[config.mk]
export PLATFORM = asap7
export DESIGN_NAME = crc_mem_scheduler
export DESIGN_NICKNAME = d
export VERILOG_FILES = /design/src/rtl/crc_mem_pkg.sv /design/src/rtl/crc_mem_scrub_timer.sv /design/src/rtl/crc_mem_scheduler.sv
export SDC_FILE = /design/constraint.sdc
export NUM_CORES = 1
export LEC_CHECK = 0
export BUFFER_PORTS_ARGS = -buffer_cell BUFx4_ASAP7_75t_R
export CAP_MARGIN = 20
export CORE_MARGIN = 1
export CORE_UTILIZATION = 37
export CORNER = BC
export CTS_CLUSTER_DIAMETER = 50
export DETAILED_ROUTE_END_ITERATION = 16
export PLACE_DENSITY = 0.56
export SLEW_MARGIN = 10
export SYNTH_ARGS = -nofsm -noshare
export SYNTH_HDL_FRONTEND = slang
export SYNTH_SLANG_ARGS = --single-unit
[constraint.sdc]
# times in ps, capacitances in fF
create_clock -name clk -period 480 [get_ports clk]
set_input_delay 48 -clock clk [delete_from_list [all_inputs] [get_ports clk]]
set_output_delay 48 -clock clk [all_outputs]
set_load 1 [all_outputs]
[src/rtl/crc_mem_pkg.sv]
// Shared types for the CRC memory access scheduler: widths, FSM states,
// request sources and the latched operation record.
package crc_mem_pkg;
  localparam int ADDR_W = 4;
  localparam int DATA_W = 8;

  typedef enum logic [1:0] {ST_IDLE, ST_ISSUE, ST_WAIT, ST_RESP} state_t;
  typedef enum logic [1:0] {SRC_A, SRC_B, SRC_SCRUB} src_t;

  typedef struct packed {
    src_t              src;
    logic              we;
    logic [ADDR_W-1:0] addr;
    logic [DATA_W-1:0] wdata;
  } op_t;
endpackage

[src/rtl/crc_mem_scrub_timer.sv]
// Background scrub pacing: idle-cycle countdown, expiry flag and a wrapping
// scrub address pointer that advances each time a scrub completes.
module crc_mem_scrub_timer #(
  parameter int ADDR_W   = 4,
  parameter int INTERVAL = 64
) (
  input  logic              clk,
  input  logic              rst_n,
  input  logic              i_tick,
  input  logic              i_reload,
  output logic              o_expired,
  output logic [ADDR_W-1:0] o_ptr
);
  localparam int CNT_W = $clog2(INTERVAL + 1);

  logic [CNT_W-1:0]  r_cnt;
  logic [ADDR_W-1:0] r_ptr;

  always_ff @(posedge clk or negedge rst_n) begin
    if (!rst_n) begin
      r_cnt <= CNT_W'(INTERVAL);
      r_ptr <= '0;
    end else if (i_reload) begin
      r_cnt <= CNT_W'(INTERVAL);
      r_ptr <= r_ptr + 1'b1;
    end else if (i_tick && (r_cnt != '0)) begin
      r_cnt <= r_cnt - 1'b1;
    end
  end

  assign o_expired = (r_cnt == '0);
  assign o_ptr     = r_ptr;
endmodule

[src/rtl/crc_mem_scheduler.sv]
// Shares the CRC-protected memory between hosts A/B and a background scrubber,
// sequences issue/wait/response and keeps CRC error statistics.
module crc_mem_scheduler import crc_mem_pkg::*; #(
  parameter int ADDR_W         = crc_mem_pkg::ADDR_W,
  parameter int DATA_W         = crc_mem_pkg::DATA_W,
  parameter int SCRUB_INTERVAL = 64,
  parameter int TIMEOUT        = 31
) (
  input  logic              clk,
  input  logic              rst_n,
  input  logic              a_req,
  input  logic              a_we,
  input  logic [ADDR_W-1:0] a_addr,
  input  logic [DATA_W-1:0] a_wdata,
  output logic              a_gnt,
  output logic              a_done,
  output logic [DATA_W-1:0] a_rdata,
  output logic              a_err,
  input  logic              b_req,
  input  logic              b_we,
  input  logic [ADDR_W-1:0] b_addr,
  input  logic [DATA_W-1:0] b_wdata,
  output logic              b_gnt,
  output logic              b_done,
  output logic [DATA_W-1:0] b_rdata,
  output logic              b_err,
  input  logic              scrub_en,
  input  logic              err_clr,
  output logic              mem_write,
  output logic              mem_read,
  output logic [ADDR_W-1:0] mem_addr,
  output logic [DATA_W-1:0] mem_wdata,
  input  logic              mem_completed,
  input  logic              mem_data_valid,
  input  logic              mem_error_detected,
  input  logic [DATA_W-1:0] mem_rdata,
  output logic [7:0]        err_count,
  output logic [ADDR_W-1:0] last_err_addr,
  output logic              err_irq,
  output logic              timeout_flag
);
  localparam int TO_W = $clog2(TIMEOUT + 1);

  state_t            r_state;
  op_t               r_op;
  op_t               w_nxt;
  logic              r_last_b;
  logic [TO_W-1:0]   r_to_cnt;
  logic              w_pick_a, w_pick_b, w_pick_s;
  logic              w_scrub_exp, w_tick, w_reload;
  logic [ADDR_W-1:0] w_scrub_ptr;
  logic              w_crc_ev, w_to, w_own_a, w_own_b, w_rd_ok;

  // Round-robin between hosts; the scrubber only gets a fully idle bus.
  assign w_pick_a = a_req && (!b_req || r_last_b);
  assign w_pick_b = b_req && (!a_req || !r_last_b);
  assign w_pick_s = !a_req && !b_req && scrub_en && w_scrub_exp;

  assign w_tick   = (r_state == ST_IDLE) && scrub_en;
  assign w_reload = (r_state == ST_RESP) && (r_op.src == SRC_SCRUB);
  assign w_crc_ev = (r_state == ST_WAIT) && mem_completed && !r_op.we && mem_error_detected;
  assign w_to     = (r_state == ST_WAIT) && !mem_completed && (r_to_cnt == '0);
  assign w_own_a  = (r_op.src == SRC_A);
  assign w_own_b  = (r_op.src == SRC_B);
  assign w_rd_ok  = !r_op.we && mem_data_valid;

  assign mem_addr  = r_op.addr;
  assign mem_wdata = r_op.wdata;

  crc_mem_scrub_timer #(.ADDR_W(ADDR_W), .INTERVAL(SCRUB_INTERVAL)) u_scrub (
    .clk       (clk),
    .rst_n     (rst_n),
    .i_tick    (w_tick),
    .i_reload  (w_reload),
    .o_expired (w_scrub_exp),
    .o_ptr     (w_scrub_ptr)
  );

  always_comb begin
    w_nxt = '0;
    if (w_pick_a) begin
      w_nxt.src = SRC_A; w_nxt.we = a_we; w_nxt.addr = a_addr; w_nxt.wdata = a_wdata;
    end else if (w_pick_b) begin
      w_nxt.src = SRC_B; w_nxt.we = b_we; w_nxt.addr = b_addr; w_nxt.wdata = b_wdata;
    end else begin
      w_nxt.src = SRC_SCRUB; w_nxt.addr = w_scrub_ptr;
    end
  end

  always_ff @(posedge clk or negedge rst_n) begin
    if (!rst_n) begin
      r_state <= ST_IDLE; r_op <= '0; r_last_b <= 1'b1; r_to_cnt <= '0;
      a_gnt <= 1'b0; b_gnt <= 1'b0; a_done <= 1'b0; b_done <= 1'b0;
      a_err <= 1'b0; b_err <= 1'b0; a_rdata <= '0; b_rdata <= '0;
      mem_write <= 1'b0; mem_read <= 1'b0; timeout_flag <= 1'b0;
    end else begin
      a_gnt <= 1'b0; b_gnt <= 1'b0; a_done <= 1'b0; b_done <= 1'b0;
      a_err <= 1'b0; b_err <= 1'b0; mem_write <= 1'b0; mem_read <= 1'b0;
      unique case (r_state)
        ST_IDLE: if (w_pick_a || w_pick_b || w_pick_s) begin
          r_op      <= w_nxt;
          a_gnt     <= w_pick_a;
          b_gnt     <= w_pick_b;
          mem_write <= w_nxt.we;
          mem_read  <= !w_nxt.we;
          if (w_pick_a || w_pick_b) r_last_b <= w_pick_b;
          r_state   <= ST_ISSUE;
        end
        ST_ISSUE: begin
          r_to_cnt <= TO_W'(TIMEOUT);
          r_state  <= ST_WAIT;
        end
        ST_WAIT: begin
          if (mem_completed) begin
            a_done <= w_own_a; b_done <= w_own_b;
            a_err  <= w_own_a && w_crc_ev;
            b_err  <= w_own_b && w_crc_ev;
            if (w_own_a && w_rd_ok) a_rdata <= mem_rdata;
            if (w_own_b && w_rd_ok) b_rdata <= mem_rdata;
            r_state <= ST_RESP;
          end else if (r_to_cnt == '0) begin
            a_done <= w_own_a; b_done <= w_own_b;
            a_err  <= w_own_a; b_err  <= w_own_b;
            timeout_flag <= 1'b1;
            r_state <= ST_RESP;
          end else begin
            r_to_cnt <= r_to_cnt - 1'b1;
          end
        end
        ST_RESP: r_state <= ST_IDLE;
        default: r_state <= ST_IDLE;
      endcase
    end
  end

  // An error event in the same cycle as err_clr wins, leaving count=1.
  always_ff @(posedge clk or negedge rst_n) begin
    if (!rst_n) begin
      err_count <= '0; last_err_addr <= '0; err_irq <= 1'b0;
    end else begin
      if (w_crc_ev) begin
        last_err_addr <= r_op.addr;
        if (err_clr)                err_count <= 8'd1;
        else if (err_count != 8'hFF) err_count <= err_count + 8'd1;
      end else if (err_clr) begin
        err_count <= '0;
      end
      if (w_crc_ev || w_to) err_irq <= 1'b1;
      else if (err_clr)     err_irq <= 1'b0;
    end
  end
endmodule

After elaboration in Yosys (flattened, before gate mapping). Cells that the tools add are included.

Flip-flop bits (word level): 72. Latch bits: 0. RAM bits: 0. ROM bits: 0. Word-level logic and storage cells: 123. Memories kept: 0.

$add $sub $neg: 4. $mul: 0. Div/mod/pow operators: 0. Order comparisons: 0. Eq/ne operators: 10. Shift-type cells: 0. Mux-type cells: 38. Bitwise gates (word level): 1. Reductions and logical operators: 47.

Operators with widths (number): 2-to-1 mux 8 bit (5); 2-to-1 mux 1 bit (21); logical AND 1 bit (18); 2-to-1 mux 15 bit (1); AND reduction 3 bit (5); 2-to-1 mux 7 bit (2); 2-to-1 mux 5 bit (2); case mux 5 bit (2 select lines) (1); nonzero test 2 bit (5); adder 8 x 1 -> 8 bit, second input constant (1); 2-to-1 mux 2 bit (4); != test 8 bit, second input constant (1); case mux 2 bit (4 select lines) (1); logical NOT 7 bit (1); nonzero test 7 bit (1); subtractor 7 x 1 -> 7 bit, second input constant (1); equality test 2 bit, second input constant (3); logical NOT 1 bit (6); AND reduction 2 bit (3); logical NOT 5 bit (1); logical OR 1 bit (5); subtractor 5 x 1 -> 5 bit, second input constant (1); adder 4 x 1 -> 4 bit, second input constant (1); equality test 2 x 1 -> 1 bit, second input constant (2); other kinds (6) (8).

Depth between registers and ports, before layout. Gate-level depths: netlist (run 1).

Depth in word-level cells: 8. Mapped depth: 7.

By module. Synthesis (run 1) repeated with hierarchy kept, for this count alone.

Cells, all modules: 382. Area total of the unflattened synthesis: 54.748 um^2.

Modules (own cells, without submodules): crc_mem_scheduler (instances 1, cells an instance 327, area each 46.306 um^2); crc_mem_scrub_timer (instances 1, cells an instance 55, area each 8.442 um^2).

Worst setup path before layout (run 1). No wires, ideal clock.

Path kind: register to register. Start point: reg err_count[3]. End point: reg err_count[5]. Setup time: 14.8 ps. Arrival: 163.8 ps. Path slack: 301.3 ps. Stages on the path, launching flop included: 5. Path buffers: 0. Cell sequence: DFFASRHQNx1 > OR5x1 > OR4x1 > AOI21x1 > AO221x2.

Longest elaborated chain between the ends: 4. Elaborated cells on any way between the ends: 7.

RTL lines: start, declared (RTL line crc_mem_scheduler.sv:37) `output logic [7:0] err_count,`; start signal, assigned (RTL line crc_mem_scheduler.sv:144) `else if (err_count != 8'hFF) err_count <= err_count + 8'd1;`; adder 8 x 1 -> 8 bit (RTL line crc_mem_scheduler.sv:144); 2-to-1 mux 8 bit (RTL line crc_mem_scheduler.sv:144); 2-to-1 mux 8 bit (RTL line crc_mem_scheduler.sv:143) `if (err_clr) err_count <= 8'd1;`; 2-to-1 mux 8 bit (RTL line crc_mem_scheduler.sv:141) `if (w_crc_ev) begin`.

Parallel ways exist; a longest one is shown, timed or not. The select of a mux whose other input is x is not followed. A chain may end at the register's enable or synchronous reset.

Worst setup path in the final report (run 1).
Start point: reg r_state[0]. End point: reg r_op, in the netlist mem_wdata[0].

Longest elaborated chain between the ends: 2.

RTL lines: start, declared (RTL line crc_mem_scheduler.sv:44) `state_t r_state;`; start signal, assigned (RTL line crc_mem_scheduler.sv:92) `r_state <= ST_IDLE; r_op <= '0; r_last_b <= 1'b1; r_to_cnt <= '0;`; start signal, assigned (RTL line crc_mem_scheduler.sv:107) `r_state <= ST_ISSUE;`; start signal, assigned (RTL line crc_mem_scheduler.sv:111) `r_state <= ST_WAIT;`; logical NOT 2 bit (RTL line crc_mem_scheduler.sv:99) `unique case (r_state)`; AND reduction 2 bit (no source line); end signal, assigned (RTL line crc_mem_scheduler.sv:101) `r_op <= w_nxt;`; end, declared (RTL line crc_mem_scheduler.sv:45) `op_t r_op;`.

Every way passes these cells.

==> impl_metrics.csv, run 1 <==
group,metric,value,unit
global_route,grt-ovfl-total,0,
synthesis,ys.flop_type,"DFFASRHQNx1",
synthesis,synth_top_area_frac,0.4954,
setup_path,cpPeakStageDelay,81,ps
sta,setup_total_negative_slack,0,ps
sta,tightest_slew,172.2,ps
placed_design,gp_congestion,0.5429,
sta,rsz0062_at_grt,"no",
cts,cts_buffers,9,
cts,postCtsSetupBuffers,0,
sta,fmaxAchievable,3.749,GHz
routing,antenna_left,0,
sta,skew,3.054,ps
final_layout,final_cells,617,
floorplan,placementRows,44,
sta,slew_violations,0,
cts,clk_path_buf_depth,2,
cts,htreeDepth,3,
placed_design,post-place-cells,601,
routing,wl_m4,90,µm
cts,cts_resized,0,
final_layout,antennaDiodeCount,0,
routing,wirelength,1072,µm
floorplan,dieArea,201.7,µm²
pwr,switching_share,0.3365,
setup_path,critPathSlowestCell,"DFFASRHQNx1",
routing,drt_iter0_drc,70,
cts,cts_root_buf,"BUFx4",
synthesis,synth_cells,378,
sta,hold_ws,11.97,ps
routing,route.m3.wl,486,µm
global_route,grt_pass1_vias,3576,
final_layout,syn_to_final_growth,27.10,%
global_route,grt_start_max_net_pins,73,
sta,hold_viol,0,
job,maxCapViolations,0,
synthesis,synth.distinct_cells,37,
synthesis,yosysWarningCount,1,
setup_path,crit_chain,"NAND2x1 > NOR2x1 > AOI21x1",
cts,clk_latency,47,ps
setup_path,critPathMaxFanout,18,
setup_path,cp_num_buf_inv,0,
pwr,seqPwrFrac,0.398,
routing,drt_drc_violations_left,0,
pwr,p_sw,0.0003596,W
cts,cts.sinks,72,
setup_path,worst_setup_path_start_kind,"register",
setup_path,crit_type,"reg2reg",
synthesis,async_reset_ff_frac,1.000,
min_path,hold_class,"in2async",
sta,fin_crit_sh,0.5557,
setup_path,arrival,299,ps
placed_design,dp_hpwl,810.1,µm
floorplan,initial_core_util,0.3817,
floorplan,chipHeight,14.20,µm
setup_path,path_depth,3,
pwr,p_per_area,15260,nW/µm²
setup_path,cp-end-kind,"register",
floorplan,boundaryPins,93,
floorplan,fp.dieW,14.20,µm
final_layout,drive_gt1_frac,0.3554,
synthesis,syn_area_per_cell,0.1458,µm²
global_route,grt_pass1_wl,1723,µm
floorplan,core-area,144.3,µm²
setup_path,crit_required,512,ps
pwr,irDropWorstVdd,0.002808,V
sta,slew_headroom,0.4620,
routing,m2Wirelength,447,µm
pwr,leakage,35.93,nW
cts,ctsHoldBuffers,0,
placed_design,io_buffers,92,
synthesis,ys_seq_area_frac,0.4954,
cts,clk_pin_slew,18,ps
routing,wl_per_cell,1.737,µm
sta,min_period,266.7,ps
final_layout,fin_nets,567,
pwr,intPower,0.0007090,W
synthesis,netlist_area,55.10,µm²
run_status,status,"finished, final reports clean",
routing,dr.pass1.iters,4,
routing,vias,3859,
synthesis,ys_ff_latch,72,
routing,viasPerCell,6.254,
cts,tritoncts,"built",
synthesis,synth.largest_area_cell,"DFFASRHQNx1",
global_route,track_usage,0.06818,
synthesis,synth.area.top_cells,"DFFASRHQNx1 (50%), OA21x2 (7.6%), INVx1 (5.6%)",
setup_path,rr_worst_depth,3,
setup_path,crit_family,"simple AND/OR/NAND/NOR gates",
pwr,p_comb_frac,0.420,
sta,setup_viol,0,
pwr,clockPowerShare,0.181,
per-stage QoR:
| step | util | worst slack, ps | cell area (µm²) | power, W |
|---|---|---|---|---|
| after CTS | 0.4852 | 215.4 | 70.03 | 0.001076 |
| final | 0.4852 | 213.3 | 70.03 | 0.001069 |
| after floorplan | - | 301.3 | 58.20 | 0.0007641 |
| after global routing | 0.4852 | 200.5 | 70.03 | 0.001107 |
| after detailed placement | 0.4698 | 217.6 | 67.81 | 0.0008838 |
| after global placement | 0.4698 | 222.4 | 67.81 | 0.0008801 |
final cells by class:
class / instances / area [µm²]
Multi-Input combinational cell: 206 / 22.29
Fill cell: 810 / 74.31
Sequential cell: 72 / 27.29
Tie cell: 72 / 3.149
Clock buffer: 16 / 2.216
Inverter: 71 / 3.120
Timing Repair Buffer: 92 / 9.390
Tap cell: 88 / 2.566
cells by family after synthesis:
kind of cell / synth area share
DFF: 0.4954
buffers and inverters: 0.09923
other: 0.0007939
and+or+nand+nor: 0.1704
xor gates and xnor gates: 0.01455
AOI/OAI and AO/OA: 0.2196
worst register-to-register path: cells and delay by family (launching register included):
family | cells | stage delay (ps)
compound gates | 1 | 20
flops | 1 | 81
simple gates | 2 | 152
cell usage after synthesis, drive strengths merged (4+ instances only):
cell type,number
OR3,4
AOI21,15
OR4,6
NAND3,5
OA21,41
AND2,11
AO221,7
OR2,9
AND4,10
AO21,13
DFFASRHQN,72
NOR2,7
AOI22,8
INV,71
BUF,28
OAI21,6
NAND2,28
AND3,12
path summary, 6_finish.rpt:
| path | startpoint | endpoint | slack [ps] |
|---|---|---|---|
| max | r_state[0] | mem_wdata[0] | 213 |
| min | rst_n | b_rdata[3] | 12 |
| max reg2reg | r_state[0] | mem_wdata[0] | 213 |
| min reg2reg | u_scrub.r_cnt[6] | u_scrub.r_cnt[6] | 38 |
| max in group asynchronous | rst_n | u_scrub.r_cnt[6] | 382 |
| min in group clk | b_wdata[7] | mem_wdata[7] | 19 |
sequential cells by signal, summed over array words and instances (netlist names), 2 cells and up:
name           cells
last_err_addr      4
r_state            2
u_scrub.r_cnt      7
b_rdata            8
mem_wdata          8
r_op               3
r_to_cnt           5
mem_addr           4
u_scrub.o_ptr      4
err_count          8
a_rdata            8
power by group through the flow:
stage	sequential, W	clock [W]	combinational, W
finish	0.000425	0.000194	0.000449
CTS	0.000426	0.000196	0.000454
floorplan	0.000401	0	0.000363
global route	0.000432	0.000203	0.000472
global placement	0.000430	0	0.000450
detailed placement	0.000431	0	0.000453
layout by cell type (no fill, tap or decap):
cell | netlist | routed
AND2x2 | 11 | 11
AND3x1 | 12 | 12
AND4x1 | 10 | 10
AND5x1 | 3 | 3
AO21x1 | 13 | 13
AO221x1 | 5 | 5
AO221x2 | 2 | 2
AO31x2 | 3 | 3
AO32x1 | 1 | 1
AO32x2 | 2 | 2
AOI211x1 | 1 | 1
AOI21x1 | 15 | 15
AOI22x1 | 8 | 8
BUFx12 | 0 | 3
BUFx2 | 19 | 1
BUFx4 | 0 | 101
BUFx8 | 0 | 3
DFFASRHQNx1 | 72 | 72
INVx1 | 70 | 70
INVx2 | 1 | 1
NAND2x1 | 28 | 28
NAND3x1 | 5 | 5
NOR2x1 | 7 | 7
OA211x2 | 3 | 3
OA21x2 | 41 | 41
OA22x2 | 1 | 1
OA31x2 | 1 | 1
OAI21x1 | 6 | 6
OAI22x1 | 1 | 1
OR2x2 | 8 | 8
OR2x4 | 1 | 1
OR3x1 | 4 | 4
OR4x1 | 5 | 5
OR4x2 | 1 | 1
OR5x1 | 3 | 3
TIEHIx1 | 1 | 72
XNOR2x2 | 3 | 3
XOR2x2 | 2 | 2
per-layer routing:
metal,track usage,share of wire,vias up
M3,0.1243,0.45,214
M4,0.02245,0.084,62
M7,0,0,-
M2,0.1593,0.42,2114
M1,-,-,1469
M6,0,0,0
M5,0.03054,0.045,0
No activity file was read; power rests on OpenSTA's default activity.
==> run 2: changes to the inputs <==
clock period = 250 ps   (was 480 ps; I/O delays follow)
==> impl_metrics.csv, run 2 (synthesis gave the netlist of run 1 again) <==
group,metric,value,unit
placed_design,io_buffers,92,
sta,fin_crit_sh,0.8765,
setup_path,regToRegEndpoint,"err_count[2]",
global_route,grt_start_max_net_pins,61,
cts,htreeDepth,3,
routing,route.m3.wl,496,µm
routing,vias,3977,
floorplan,chipHeight,14.20,µm
floorplan,placementRows,44,
sta,setup_total_negative_slack,0,ps
floorplan,core-area,144.3,µm²
setup_path,startpoint,"r_state[1]",
global_route,track_usage,0.07031,
pwr,irDropWorstVdd,0.005725,V
final_layout,syn_to_final_growth,31.09,%
floorplan,initial_core_util,0.3817,
sta,rsz0062_at_grt,"no",
setup_path,cp-end-kind,"register",
setup_path,rr_worst_depth,4,
sta,skew,3.015,ps
sta,setup_viol,0,
pwr,leakage,37.55,nW
cts,cts_resized,0,
routing,wl_per_cell,1.689,µm
routing,drt_drc_violations_left,0,
final_layout,fillCellCount,795,
placed_design,post-place-cells,609,
run_status,status,"finished, final reports clean",
cts,cts_buffers,9,
sta,setup_slack,30.88,ps
sta,slew_violations,0,
sta,hold_viol,0,
floorplan,boundaryPins,93,
setup_path,r2r_start,"r_state[1]",
final_layout,fin_nets,600,
routing,m2Wirelength,447,µm
placed_design,place_ws,33.98,ps
cts,clk_path_buf_depth,2,
pwr,p_per_area,28230,nW/µm²
setup_path,crit_required,293,ps
cts,clk_latency,47,ps
routing,wl_m4,91,µm
cts,clk_pin_slew,17,ps
floorplan,fp.dieW,14.20,µm
final_layout,post-route-util,0.5004,
setup_path,reg2reg_slack,31,ps
sta,tightest_slew,127.3,ps
cts,cts_root_buf,"BUFx4",
setup_path,worst_setup_path_start_kind,"register",
routing,highest_layer,"M5",
global_route,grt_pass1_wl,1796,µm
final_layout,final_cells,649,
job,maxCapViolations,0,
final_layout,drive_gt1_frac,0.3922,
setup_path,crit_type,"reg2reg",
placed_design,gp_congestion,0.5289,
routing,drt_iter0_drc,99,
final_layout,final_cell_mix,"BUFx4 (101), DFFASRHQNx1 (72), TIEHIx1 (72)",
routing,wirelength,1096,µm
routing,viasPerCell,6.128,
setup_path,critPathMaxFanout,14,
final_layout,final_common_cell,"BUFx4",
global_route,grt-ovfl-total,0,
sta,slew_headroom,0.6021,
global_route,grt_pass1_vias,3743,
sta,fmaxAchievable,4.564,GHz
final_layout,antennaDiodeCount,0,
floorplan,dieArea,201.7,µm²
routing,dr.pass1.iters,4,
sta,min_period,219.1,ps
cts,tritoncts,"built",
min_path,hold_class,"in2async",
cts,cts.sinks,72,
routing,antenna_left,0,
placed_design,dp_hpwl,816,µm
setup_path,arrival,262,ps
-- run 2: metal layers --
metal  vias up  track usage
M1        1534            -
M2        2188       0.1608
M3         193       0.1271
M4          62      0.02586
M5           0      0.03409
M6           0            0
M7           -            0
-- run 2: stage by stage --
stage	hold slack, ps	area (µm²)	power [W]
after global routing	2.339	72.23	0.002120
final	0.4849	72.23	0.002039
after floorplan	-0.7917	58.20	0.001467
after global placement	37.82	68.51	0.001707
after CTS	2.011	72.23	0.002054
after detailed placement	38.13	68.51	0.001710
-- run 2: repair_timing --
item / CTS / global route
setup buffers: 0 / 0
hold buffers: 25 / 0
endpoints found under the hold margin: 32 / 0
-- run 2: where the power goes --
group / internal (W) / switching [W] / total (W)
Combinational: 0.000518 / 0.000387 / 0.000905
Sequential: 0.000642 / 0.000160 / 0.000802
Clock: 0.000183 / 0.000149 / 0.000331
-- run 2: how the worst max path moves through the flow --
| stage | cells after the start | end | slack (ps) |
|---|---|---|---|
| floorplan | 4 | err_count[5] | 71 |
| global placement | 4 | err_count[6] | 38 |
| detailed placement | 4 | err_count[2] | 34 |
| CTS | 4 | err_count[3] | 31 |
| global route | 4 | err_count[2] | 20 |
| finish | 4 | err_count[2] | 31 |
-- run 2: final cells by class --
class / instances / area [µm²] / share of cell area
Inverter: 71 / 3.120 / 0.04320
Timing Repair Buffer: 125 / 11.91 / 0.1649
Tie cell: 72 / 3.149 / 0.04360
Sequential cell: 72 / 27.29 / 0.3779
Clock buffer: 14 / 1.808 / 0.02503
Multi-Input combinational cell: 206 / 22.29 / 0.3086
Clock inverter: 1 / 0.08748 / 0.001211
Tap cell: 88 / 2.566 / 0.03553
-- run 2: worst max-delay path, stage by stage, from the launching register on --
cell and delay (ps):
DFFASRHQNx1 77, INVx1 41, AND3x1 38, AOI21x1 24, AO32x2 33
==> run 3: changes to the inputs <==
CELL_PAD_IN_SITES_DETAIL_PLACEMENT = 1   (was default)
CELL_PAD_IN_SITES_GLOBAL_PLACEMENT = 1   (was default)
PLACE_DENSITY = 0.68   (was 0.56)
SKIP_CTS_REPAIR_TIMING = 1   (was default)
==> impl_metrics.csv, run 3 (synthesis gave the netlist of run 1 again) <==
group,metric,value,unit
floorplan,boundaryPins,93,
final_layout,final_common_cell,"BUFx4",
global_route,grt_start_max_net_pins,60,
floorplan,initial_core_util,0.3817,
final_layout,fin_nets,602,
min_path,hold_class,"in2reg",
floorplan,placementRows,44,
routing,antenna_left,0,
final_layout,final_cells,652,
final_layout,multi_input_area,22.29,µm²
run_status,status,"finished, final reports clean",
final_layout,regArea,27.29,µm²
sta,setup_total_negative_slack,0,ps
routing,viasPerCell,6.167,
placed_design,io_buffers,92,
setup_path,rr_worst_depth,6,
routing,wl_per_cell,1.773,µm
min_path,min_path_cells,3,
floorplan,core-area,144.3,µm²
global_route,track_usage,0.07098,
global_route,grt_pass1_wl,1809,µm
placed_design,post-place-cells,610,
sta,hold_viol,0,
setup_path,arrival,232,ps
setup_path,crit_type,"reg2reg",
sta,fin_crit_sh,0.7896,
cts,cts_root_buf,"BUFx4",
sta,setup_slack,52.59,ps
cts,tritoncts,"built",
final_layout,fillCellCount,995,
placed_design,postPlaceCellArea,68.60,µm²
setup_path,crit_required,284,ps
floorplan,chipHeight,14.20,µm
global_route,grt-ovfl-total,0,
cts,cts_buffers,9,
setup_path,critPathMaxFanout,16,
routing,dr.pass1.iters,4,
cts,clk_latency,47,ps
final_layout,antennaDiodeCount,0,
final_layout,syn_to_final_growth,31.46,%
sta,skew,3.403,ps
routing,drt_iter0_drc,41,
sta,min_period,197.4,ps
cts,cts.sinks,72,
routing,drt_drc_violations_left,0,
placed_design,dp_hpwl,885.8,µm
routing,vias,4021,
setup_path,cp-end-kind,"register",
cts,clk_pin_slew,18,ps
job,maxCapViolations,0,
setup_path,crit_chain,"BUFx3 > INVx2 > OR5x1 > BUFx3 > NAND2x1 > OA21x2",
pwr,leakage,37.67,nW
routing,wirelength,1156,µm
placed_design,place_ws,57.30,ps
sta,slew_violations,0,
sta,setup_viol,0,
cts,htreeDepth,3,
final_layout,final_cell_mix,"BUFx4 (101), DFFASRHQNx1 (72), TIEHIx1 (72)",
setup_path,crit_top_cell,"BUFx3",
floorplan,dieArea,201.7,µm²
pwr,irDropWorstVdd,0.005657,V
setup_path,critPathSlowestCell,"DFFASRHQNx1",
final_layout,drive_gt1_frac,0.3954,
floorplan,fp.dieW,14.20,µm
sta,fmaxAchievable,5.066,GHz
cts,clk_path_buf_depth,2,
global_route,grt_pass1_vias,3751,
sta,slew_headroom,0.6129,
placed_design,gp_congestion,0.5343,
setup_path,worst_setup_path_start_kind,"register",
pwr,p_per_area,28290,nW/µm²
sta,rsz0062_at_grt,"no",
final_layout,final_area,72.43,µm²
sta,tightest_slew,123.9,ps
setup_path,cpPeakStageDelay,53,ps
run 3: critical path, delay by kind of cell, from the launching register on:
kind                   cells  cell delay (ps)
AOI/OAI and AO/OA          1               17
and+or+nand+nor            2               46
DFF                        1               53
buffers and inverters      3               63
run 3: worst paths after layout:
kind,endpoint,from,slack (ps)
setup / recovery,a_rdata[2],r_state[0],53
hold / removal,err_count[7],err_clr,3
setup reg to reg,a_rdata[2],r_state[0],53
hold reg to reg,u_scrub.r_cnt[6],u_scrub.r_cnt[6],38
max in group asynchronous,mem_wdata[7],rst_n,177
min in group asynchronous,b_rdata[2],rst_n,3
run 3: stage by stage:
step / hold WS (ps) / utilization / total power, W
4_1_cts: -8.451 / 0.4887 / 0.002050
5_1_grt: 1.413 / 0.5018 / 0.002125
6_report: 2.661 / 0.5018 / 0.002049
2_1_floorplan: -0.7917 / - / 0.001467
3_3_place_gp: 37.54 / 0.4753 / 0.001710
3_5_place_dp: 37.84 / 0.4753 / 0.001721
run 3: metal layers:
layer | wire (µm) | up-vias | track usage
M7 | 0 | - | 0
M3 | 533 | 204 | 0.1319
M4 | 105 | 58 | 0.02506
M5 | 50 | 0 | 0.02928
M2 | 466 | 2220 | 0.1637
M6 | 0 | 0 | 0
M1 | - | 1539 | -
run 3: power by group:
group,switching [W],leakage (nW),internal (W)
combinational,0.000399,27.7,0.000520
sequential,0.000156,8.36,0.000642
clock,0.000158,1.57,0.000174
total,0.000713,37.7,0.00134
run 3: layout make-up:
cell class,count,share of cell area
tie,72,0.04348
sequential,72,0.3768
multi-input combinational,206,0.3078
tap,88,0.03543
timing repair buffer,127,0.1667
inverter,71,0.04308
clock buffer,13,0.02315
clock inverter,3,0.003623
